### src/rtl/serial_a_paralelo_idle_sync_if.sv
// Byte-side bundle of the IDLE-sync deserialiser: serial line in, aligned bytes and
// link status out.
interface serial_a_paralelo_idle_sync_if;
  logic       in_serial;
  logic [7:0] data_out;
  logic       valid_out;
  logic       active;
  logic       comma_out;

  modport master (
    output in_serial,
    input  data_out,
    input  valid_out,
    input  active,
    input  comma_out
  );

  modport slave (
    input  in_serial,
    output data_out,
    output valid_out,
    output active,
    output comma_out
  );
endinterface

### src/rtl/serial_a_paralelo_idle_sync.sv
// Serial-to-byte receiver: hunts for the comma at any bit phase, confirms alignment
// over a run of commas, then delivers MSB-first bytes with one-cycle strobes.
module serial_a_paralelo_idle_sync #(
  parameter logic [7:0]  COMMA       = 8'hBC,
  parameter int unsigned COMMA_COUNT = 4
) (
  input  logic                          clk32f,
  input  logic                          reset,
  serial_a_paralelo_idle_sync_if.slave  bus
);

  localparam logic [1:0] ST_HUNT    = 2'd0;
  localparam logic [1:0] ST_ALIGNED = 2'd1;
  localparam logic [1:0] ST_LOCKED  = 2'd2;

  localparam logic [3:0] LOCK_RUN = 4'(COMMA_COUNT);

  function automatic logic is_comma(input logic [7:0] b);
    return b == COMMA;
  endfunction

  // Only the 7 most recent bits are stored; the 8th is the bit on the line now.
  logic [6:0] sr_q,        sr_d;
  logic [1:0] state_q,     state_d;
  logic [2:0] bit_cnt_q,   bit_cnt_d;
  logic [3:0] comma_cnt_q, comma_cnt_d;
  logic [7:0] data_q,      data_d;
  logic       valid_q,     valid_d;
  logic       active_q,    active_d;
  logic       comma_q,     comma_d;

  logic [7:0] byte_next;
  logic       boundary;
  logic       byte_is_comma;

  assign byte_next     = {sr_q, bus.in_serial};
  assign boundary      = (bit_cnt_q == 3'd7);
  assign byte_is_comma = is_comma(byte_next);

  always_comb begin
    sr_d        = byte_next[6:0];
    state_d     = state_q;
    bit_cnt_d   = bit_cnt_q;
    comma_cnt_d = comma_cnt_q;
    data_d      = data_q;
    active_d    = active_q;
    valid_d     = 1'b0;
    comma_d     = 1'b0;

    case (state_q)
      ST_HUNT: begin
        if (byte_is_comma) begin
          state_d     = ST_ALIGNED;
          bit_cnt_d   = 3'd0;
          comma_cnt_d = 4'd1;
        end
      end

      ST_ALIGNED: begin
        bit_cnt_d = bit_cnt_q + 3'd1;
        if (boundary) begin
          if (byte_is_comma) begin
            comma_cnt_d = comma_cnt_q + 4'd1;
            if (comma_cnt_q + 4'd1 == LOCK_RUN) begin
              state_d  = ST_LOCKED;
              active_d = 1'b1;
            end
          end else begin
            // The failing byte is not re-hunted; hunting resumes on the next bit.
            state_d     = ST_HUNT;
            comma_cnt_d = 4'd0;
            bit_cnt_d   = 3'd0;
          end
        end
      end

      ST_LOCKED: begin
        bit_cnt_d = bit_cnt_q + 3'd1;
        if (boundary) begin
          data_d = byte_next;
          if (byte_is_comma) begin
            comma_d = 1'b1;
          end else begin
            valid_d = 1'b1;
          end
        end
      end

      default: begin
        state_d     = ST_HUNT;
        bit_cnt_d   = 3'd0;
        comma_cnt_d = 4'd0;
        active_d    = 1'b0;
      end
    endcase
  end

  always_ff @(posedge clk32f or posedge reset) begin
    if (reset) begin
      sr_q        <= 7'd0;
      state_q     <= ST_HUNT;
      bit_cnt_q   <= 3'd0;
      comma_cnt_q <= 4'd0;
      data_q      <= 8'h00;
      valid_q     <= 1'b0;
      active_q    <= 1'b0;
      comma_q     <= 1'b0;
    end else begin
      sr_q        <= sr_d;
      state_q     <= state_d;
      bit_cnt_q   <= bit_cnt_d;
      comma_cnt_q <= comma_cnt_d;
      data_q      <= data_d;
      valid_q     <= valid_d;
      active_q    <= active_d;
      comma_q     <= comma_d;
    end
  end

  assign bus.data_out  = data_q;
  assign bus.valid_out = valid_q;
  assign bus.active    = active_q;
  assign bus.comma_out = comma_q;

endmodule

### src/flat_wrapper.sv
// flat-port wrapper written by rule: the top's interface ports become plain ports
module serial_a_paralelo_idle_sync_flat 
#(
  parameter logic [7:0]  COMMA       = 8'hBC,
  parameter int unsigned COMMA_COUNT = 4
)
  (clk32f, reset, bus_in_serial, bus_data_out, bus_valid_out, bus_active, bus_comma_out);
  serial_a_paralelo_idle_sync_if bus_i ();
  input  logic clk32f;
  input  logic reset;
  input wire logic [$bits(bus_i.in_serial)-1:0] bus_in_serial;
  output wire logic [$bits(bus_i.data_out)-1:0] bus_data_out;
  output wire logic [$bits(bus_i.valid_out)-1:0] bus_valid_out;
  output wire logic [$bits(bus_i.active)-1:0] bus_active;
  output wire logic [$bits(bus_i.comma_out)-1:0] bus_comma_out;
  assign bus_i.in_serial = bus_in_serial;
  assign bus_data_out = bus_i.data_out;
  assign bus_valid_out = bus_i.valid_out;
  assign bus_active = bus_i.active;
  assign bus_comma_out = bus_i.comma_out;
  serial_a_paralelo_idle_sync #(.COMMA(COMMA), .COMMA_COUNT(COMMA_COUNT)) u_core (.clk32f(clk32f), .reset(reset), .bus(bus_i));
endmodule
### config.mk
export PLATFORM = asap7
export DESIGN_NAME = serial_a_paralelo_idle_sync_flat
export DESIGN_NICKNAME = d
export VERILOG_FILES = /design/src/rtl/serial_a_paralelo_idle_sync_if.sv /design/src/rtl/serial_a_paralelo_idle_sync.sv /design/src/flat_wrapper.sv
export SDC_FILE = /design/constraint.sdc
export NUM_CORES = 1
export LEC_CHECK = 0
export ABC_AREA = 1
export BUFFER_PORTS_ARGS = -buffer_cell BUFx2_ASAP7_75t_R
export CORE_UTILIZATION = 58
export CORNER = TC
export CTS_CLUSTER_SIZE = 25
export DETAILED_ROUTE_END_ITERATION = 7
export PLACE_DENSITY = 0.8
export SKIP_CTS_REPAIR_TIMING = 1
export SYNTH_ARGS = -nofsm -noshare
export SYNTH_HDL_FRONTEND = slang
export SYNTH_SLANG_ARGS = --single-unit
### constraint.sdc
# times in ps, capacitances in fF
create_clock -name clk32f -period 270 [get_ports clk32f]
set_input_delay 54 -clock clk32f [delete_from_list [all_inputs] [get_ports clk32f]]
set_output_delay 54 -clock clk32f [all_outputs]
set_load 2 [all_outputs]
# Word-level counts from Yosys, hierarchy flattened
# Index checks and enable logic that the tools add are counted.
totals:
  regBits: 27
  inputBits: 3
  out_inout_bits: 11
  wordCells: 51
classes:
  add_sub_neg: 2
  n_eq_ne: 10
  n_mux: 23
  n_bitwise: 2
  reduce_logical: 6
ops:
  columns: ["cell", "count"]
  rows:
  - ["$mux W4", 3]
  - ["$pmux W4 S3", 1]
  - ["$mux W1", 9]
  - ["$mux W3", 3]
  - ["$pmux W3 S3", 1]
  - ["$eq A8 B8 Y1 const B", 1]
  - ["$mux W2", 4]
  - ["$ne A2 B1 Y1 const B", 4]
  - ["$reduce_and A4 Y1", 2]
  - ["$pmux W2 S3", 1]
  - ["$add A4 B1 Y4 const B", 1]
  - ["$eq A4 B3 Y1 const B", 1]
  - ["$add A3 B1 Y3 const B", 1]
  - ["$eq A3 B3 Y1 const B", 1]
  - ["$ne A3 B3 Y1 const B", 1]
  - ["$reduce_and A3 Y1", 1]
  - ["$eq A2 B1 Y1 const B", 1]
  - ["$eq A2 B2 Y1 const B", 1]
  - ["$logic_not A2 Y1", 1]
  - ["$not A1 Y1", 2]
  - ["$pmux W1 S2", 1]
  - ["$reduce_and A2 Y1", 1]
  - ["$reduce_or A2 Y1", 1]

# Longest topological paths before layout
depth:
  ltp_word: 6
  ltp_mapped: 8
  mapped_depth_nobuf: 8

# Worst setup path before layout
# No wires, ideal clock.
synth_timing:
  kind: "register to register"
  from: "register u_core.state_q[0]"
  to: "register u_core.comma_cnt_q[1]"
  setup_time_ps: 24.1
  arrival_ps: 205.2
  required_ps: 245.9
  path_slack_ps: 40.7
  stages_incl_launch_ff: 6
  n_path_buf: 0
  synth_period_minus_slack_ps: 229.3
  path_cell_list: "DFFASRHQNx1 > NAND2x2 > OAI21x1 > AOI21x1 > INVx2 > OAI21x1"
synth_via:
  elab_chain_len: 3
  word_cells_on_any_way: 8
  cone_classes: "eq/ne: 4; mux: 1; bitwise: 1; reduce/logical: 2"
synth_lines:
  columns: ["item", "line", "rtl"]
  rows:
  - ["from (decl)", "serial_a_paralelo_idle_sync.sv:24", "logic [1:0] state_q, state_d;"]
  - ["from (signal assigned)", "serial_a_paralelo_idle_sync.sv:110", "state_q <= state_d;"]
  - ["$eq A2 B1 Y1, or another cell as far along", "serial_a_paralelo_idle_sync.sv:50", "case (state_q)"]
  - ["$ne A2 B1 Y1 (no source line) or $not A1 Y1 (tied branches)", null, null]
  - ["$reduce_and A3 Y1 (no source line)", null, null]
  - ["to (signal assigned)", "serial_a_paralelo_idle_sync.sv:112", "comma_cnt_q <= comma_cnt_d;"]
  - ["to (decl)", "serial_a_paralelo_idle_sync.sv:26", "logic [3:0] comma_cnt_q, comma_cnt_d;"]
# Parallel ways exist; a longest one is shown, timed or not.
# A chain may end at the register's enable or synchronous reset.

# Worst setup path after layout
layout_timing:
  from: "register u_core.state_q[0]"
  to: "register u_core.comma_cnt_q[2]"
# The elaborated chain is that of the path after synthesis.

==> impl_metrics.tcl <==
set metrics [dict create \
    worstPathCellList "NAND2x2 -> OAI21x1 -> AOI21x1 -> INVx2 -> OAI21x1" \
    worst_path_max_delay_cell "DFFASRHQNx1" \
    start_kind "register" \
    layout_min_cycle_time_ps 253 \
    cts_buffers 3 \
    regArea_um2 10.2 \
    cts_htree_levels 1 \
    syn-instance-count 143 \
    drtAntennaViolNets 0 \
    cts_tree "done" \
    multiInputGateArea_um2 8.33 \
    yosysTopAreaCell "DFFASRHQNx1" \
    tns_ps 0 \
    grt_max_degree 28 \
    clk_pin_slew_worst_paths_ps 49 \
    power.leakage_nw 16.5 \
    netlist.area_leader.share 0.503 \
    die_area_um2 62.8 \
    cts.sinks 27 \
    wl_m3_um 148 \
    end_kind "register" \
    ys_warn_count 1 \
    p_sw_w 0.0000850 \
    r2r_slack_ps 17 \
    vias 1219 \
    crit_fanout 6 \
    whs_ps 12.4 \
    ir_drop_mv 6.59 \
    fin_crit_sh 0.939 \
    nFillCells 173 \
    initial_core_util 0.610 \
    area_growth_pct 18.0 \
    place_congestion 0.498 \
    maxCapViolations 0 \
    grt_setup_unrepaired "false" \
    p_comb_frac 0.249 \
    dpl.hpwl_um 223 \
    hold_viol_final 0 \
    cpMostUsedCell "OAI21x1" \
    grt-ovfl-total 0 \
    wirelength_m2_um 112 \
    synth_area_leaders "DFFASRHQNx1 50%, NOR2x1 7.7%, NAND2x1 6.0%, INVx1 5.4%, OAI21x1 5.2%" \
    via_per_inst 5.32 \
    die_x_um 7.92 \
    clockRootBuffer "BUFx2" \
    p_sw_frac 0.396 \
    power.clock.fraction 0.237 \
    layout.cells.non_filler 229 \
    max_stage_delay_ps 97 \
    fmax_mhz 3950 \
    numPortBuffers 13 \
    avgSynthCellArea_um2 0.142 \
    crit_family "flip-flops" \
    p_total_w 0.000214 \
    status "finished clean" \
    path_class "reg2reg" \
    cts.path.max_buffers 2 \
    timing.critical_path.buf_inv 1 \
    grt_pass1_wl_um 482 \
    power.density_nw_per_um2 8930 \
    slew_viol_final 0 \
    fin_worst_skew_ps 6.28 \
    required_ps 304 \
    route.m4.wl_um 23 \
    setup_viol 0 \
    ys_seq_elements 27 \
    wl_per_cell_um 1.27 \
    drc 0 \
    clk_latency_ps 53 \
    dr.pass1.iters 2 \
    synth.distinct_cells 22 \
    drive_above_1_share 0.257 \
    antenna_cells 0 \
    grt_pass1_vias 1141 \
    min-delay-path-class "in2reg" \
    relSlewSlack 0.738 \
    seqPwrFrac 0.514 \
    rows 21 \
    worstPathArrival_ps 287 \
    worst_slew_pin_slew_ps 83.9 \
    grtUsageTotal 0.0619 \
    place_inst 224 \
    io_pins 14 \
    internal_power_w 0.000129 \
    dieHeight_um 7.92 \
    synthesis.area_um2 20.4 \
    drtIter0Drc 6 \
    core-area_um2 33.4 \
    yosysSeqAreaShare 0.503 \
    wl_um 290 \
    layout.nets 191 \
]
-- per-stage QoR --
stage,util,cell area (µm²),setup slack (ps)
after floorplan,-,21.5,40.7
after global placement,0.708,23.6,33.3
after detailed placement,0.708,23.6,23.7
after CTS,0.717,23.9,17.5
after global routing,0.720,24.0,10.8
final,0.720,24.0,16.6
-- layout by cell type (no fill, tap or decap), drive strengths merged --
| cell | n |
|---|---|
| AND2 | 7 |
| AND3 | 1 |
| AO21 | 9 |
| AOI21 | 5 |
| BUF | 18 |
| DFFASRHQN | 27 |
| INV | 35 |
| NAND2 | 17 |
| NOR2 | 19 |
| NOR3 | 2 |
| OA21 | 4 |
| OAI21 | 9 |
| OAI22 | 1 |
| OR3 | 2 |
| TIEHI | 27 |
| XNOR2 | 1 |
| XOR2 | 3 |
-- worst reg2reg max path, stage by stage, from the launching register on --
cell and delay (ps):
DFFASRHQNx1 97, NAND2x2 39, OAI21x1 35, AOI21x1 29
INVx2 18, OAI21x1 17
-- power by group through the flow --
| stage | sequential [W] | clock, W | combinational, W |
|---|---|---|---|
| CTS | 0.000110 | 0.0000520 | 0.0000529 |
| global placement | 0.000113 | 0 | 0.0000521 |
| floorplan | 0.000112 | 0 | 0.0000484 |
| detailed placement | 0.000114 | 0 | 0.0000527 |
| finish | 0.000110 | 0.0000508 | 0.0000533 |
| global route | 0.000111 | 0.0000542 | 0.0000560 |
-- logic make-up after synthesis --
| logic type | synth area share |
|---|---|
| flops | 0.503 |
| simple gates | 0.231 |
| compound gates | 0.146 |
| other cells | 0.00215 |
| buf+inv | 0.0860 |
| xor+xnor | 0.0315 |
-- routing by layer --
metal / up-vias / part of all wire / global-route usage
M7: - / 0 / 0
M6: 0 / 0 / 0
M3: 51 / 0.51 / 0.129
M2: 670 / 0.39 / 0.136
M4: 11 / 0.079 / 0.0186
M5: 0 / 0.017 / 0.0200
M1: 487 / - / -
-- path summary, 6_finish.rpt --
path,from,to,cells after the start
setup / recovery,u_core.state_q[0],u_core.comma_cnt_q[2],5
setup reg to reg,u_core.state_q[0],u_core.comma_cnt_q[2],5
max in group asynchronous,reset,u_core.comma_cnt_q[2],3
hold reg to reg,u_core.sr_q[3],u_core.sr_q[4],1
hold / removal,bus_in_serial,u_core.sr_q[0],2
min in group asynchronous,reset,u_core.bus.data_out[6],3
-- cell usage after synthesis --
| cell | count |
|---|---|
| NOR3x1 | 1 |
| NOR2x2 | 1 |
| TIEHIx1 | 1 |
| OAI22x1 | 1 |
| AOI21x1 | 5 |
| XNOR2x2 | 1 |
| INVx1 | 25 |
| DFFASRHQNx1 | 27 |
| OAI21x1 | 9 |
| AND2x2 | 7 |
| OA21x2 | 4 |
| NOR3x2 | 1 |
| NOR2x1 | 18 |
| BUFx4f | 1 |
| AO21x1 | 9 |
| NAND2x1 | 14 |
| XOR2x2 | 3 |
| INVx3 | 1 |
| AND3x1 | 1 |
| NAND2x2 | 3 |
| INVx2 | 8 |
| OR3x1 | 2 |
-- flip-flops by register name, summed over array words and instances, names as in the netlist --
name                  cells
u_core.state_q            2
u_core.comma_cnt_q        4
u_core.bus.comma_out      1
u_core.bus.data_out       8
u_core.bus.active         1
u_core.sr_q               7
u_core.bit_cnt_q          3
u_core.bus.valid_out      1
-- layout make-up --
cell class	instances	share of cell area
sequential	27	0.426
multi-input combinational	80	0.347
inverter	34	0.0680
tap	42	0.0510
tie	27	0.0492
timing repair buffer	15	0.0461
clock buffer	3	0.00911
clock inverter	1	0.00364
Note: power is estimated with default switching activity, not from simulation.
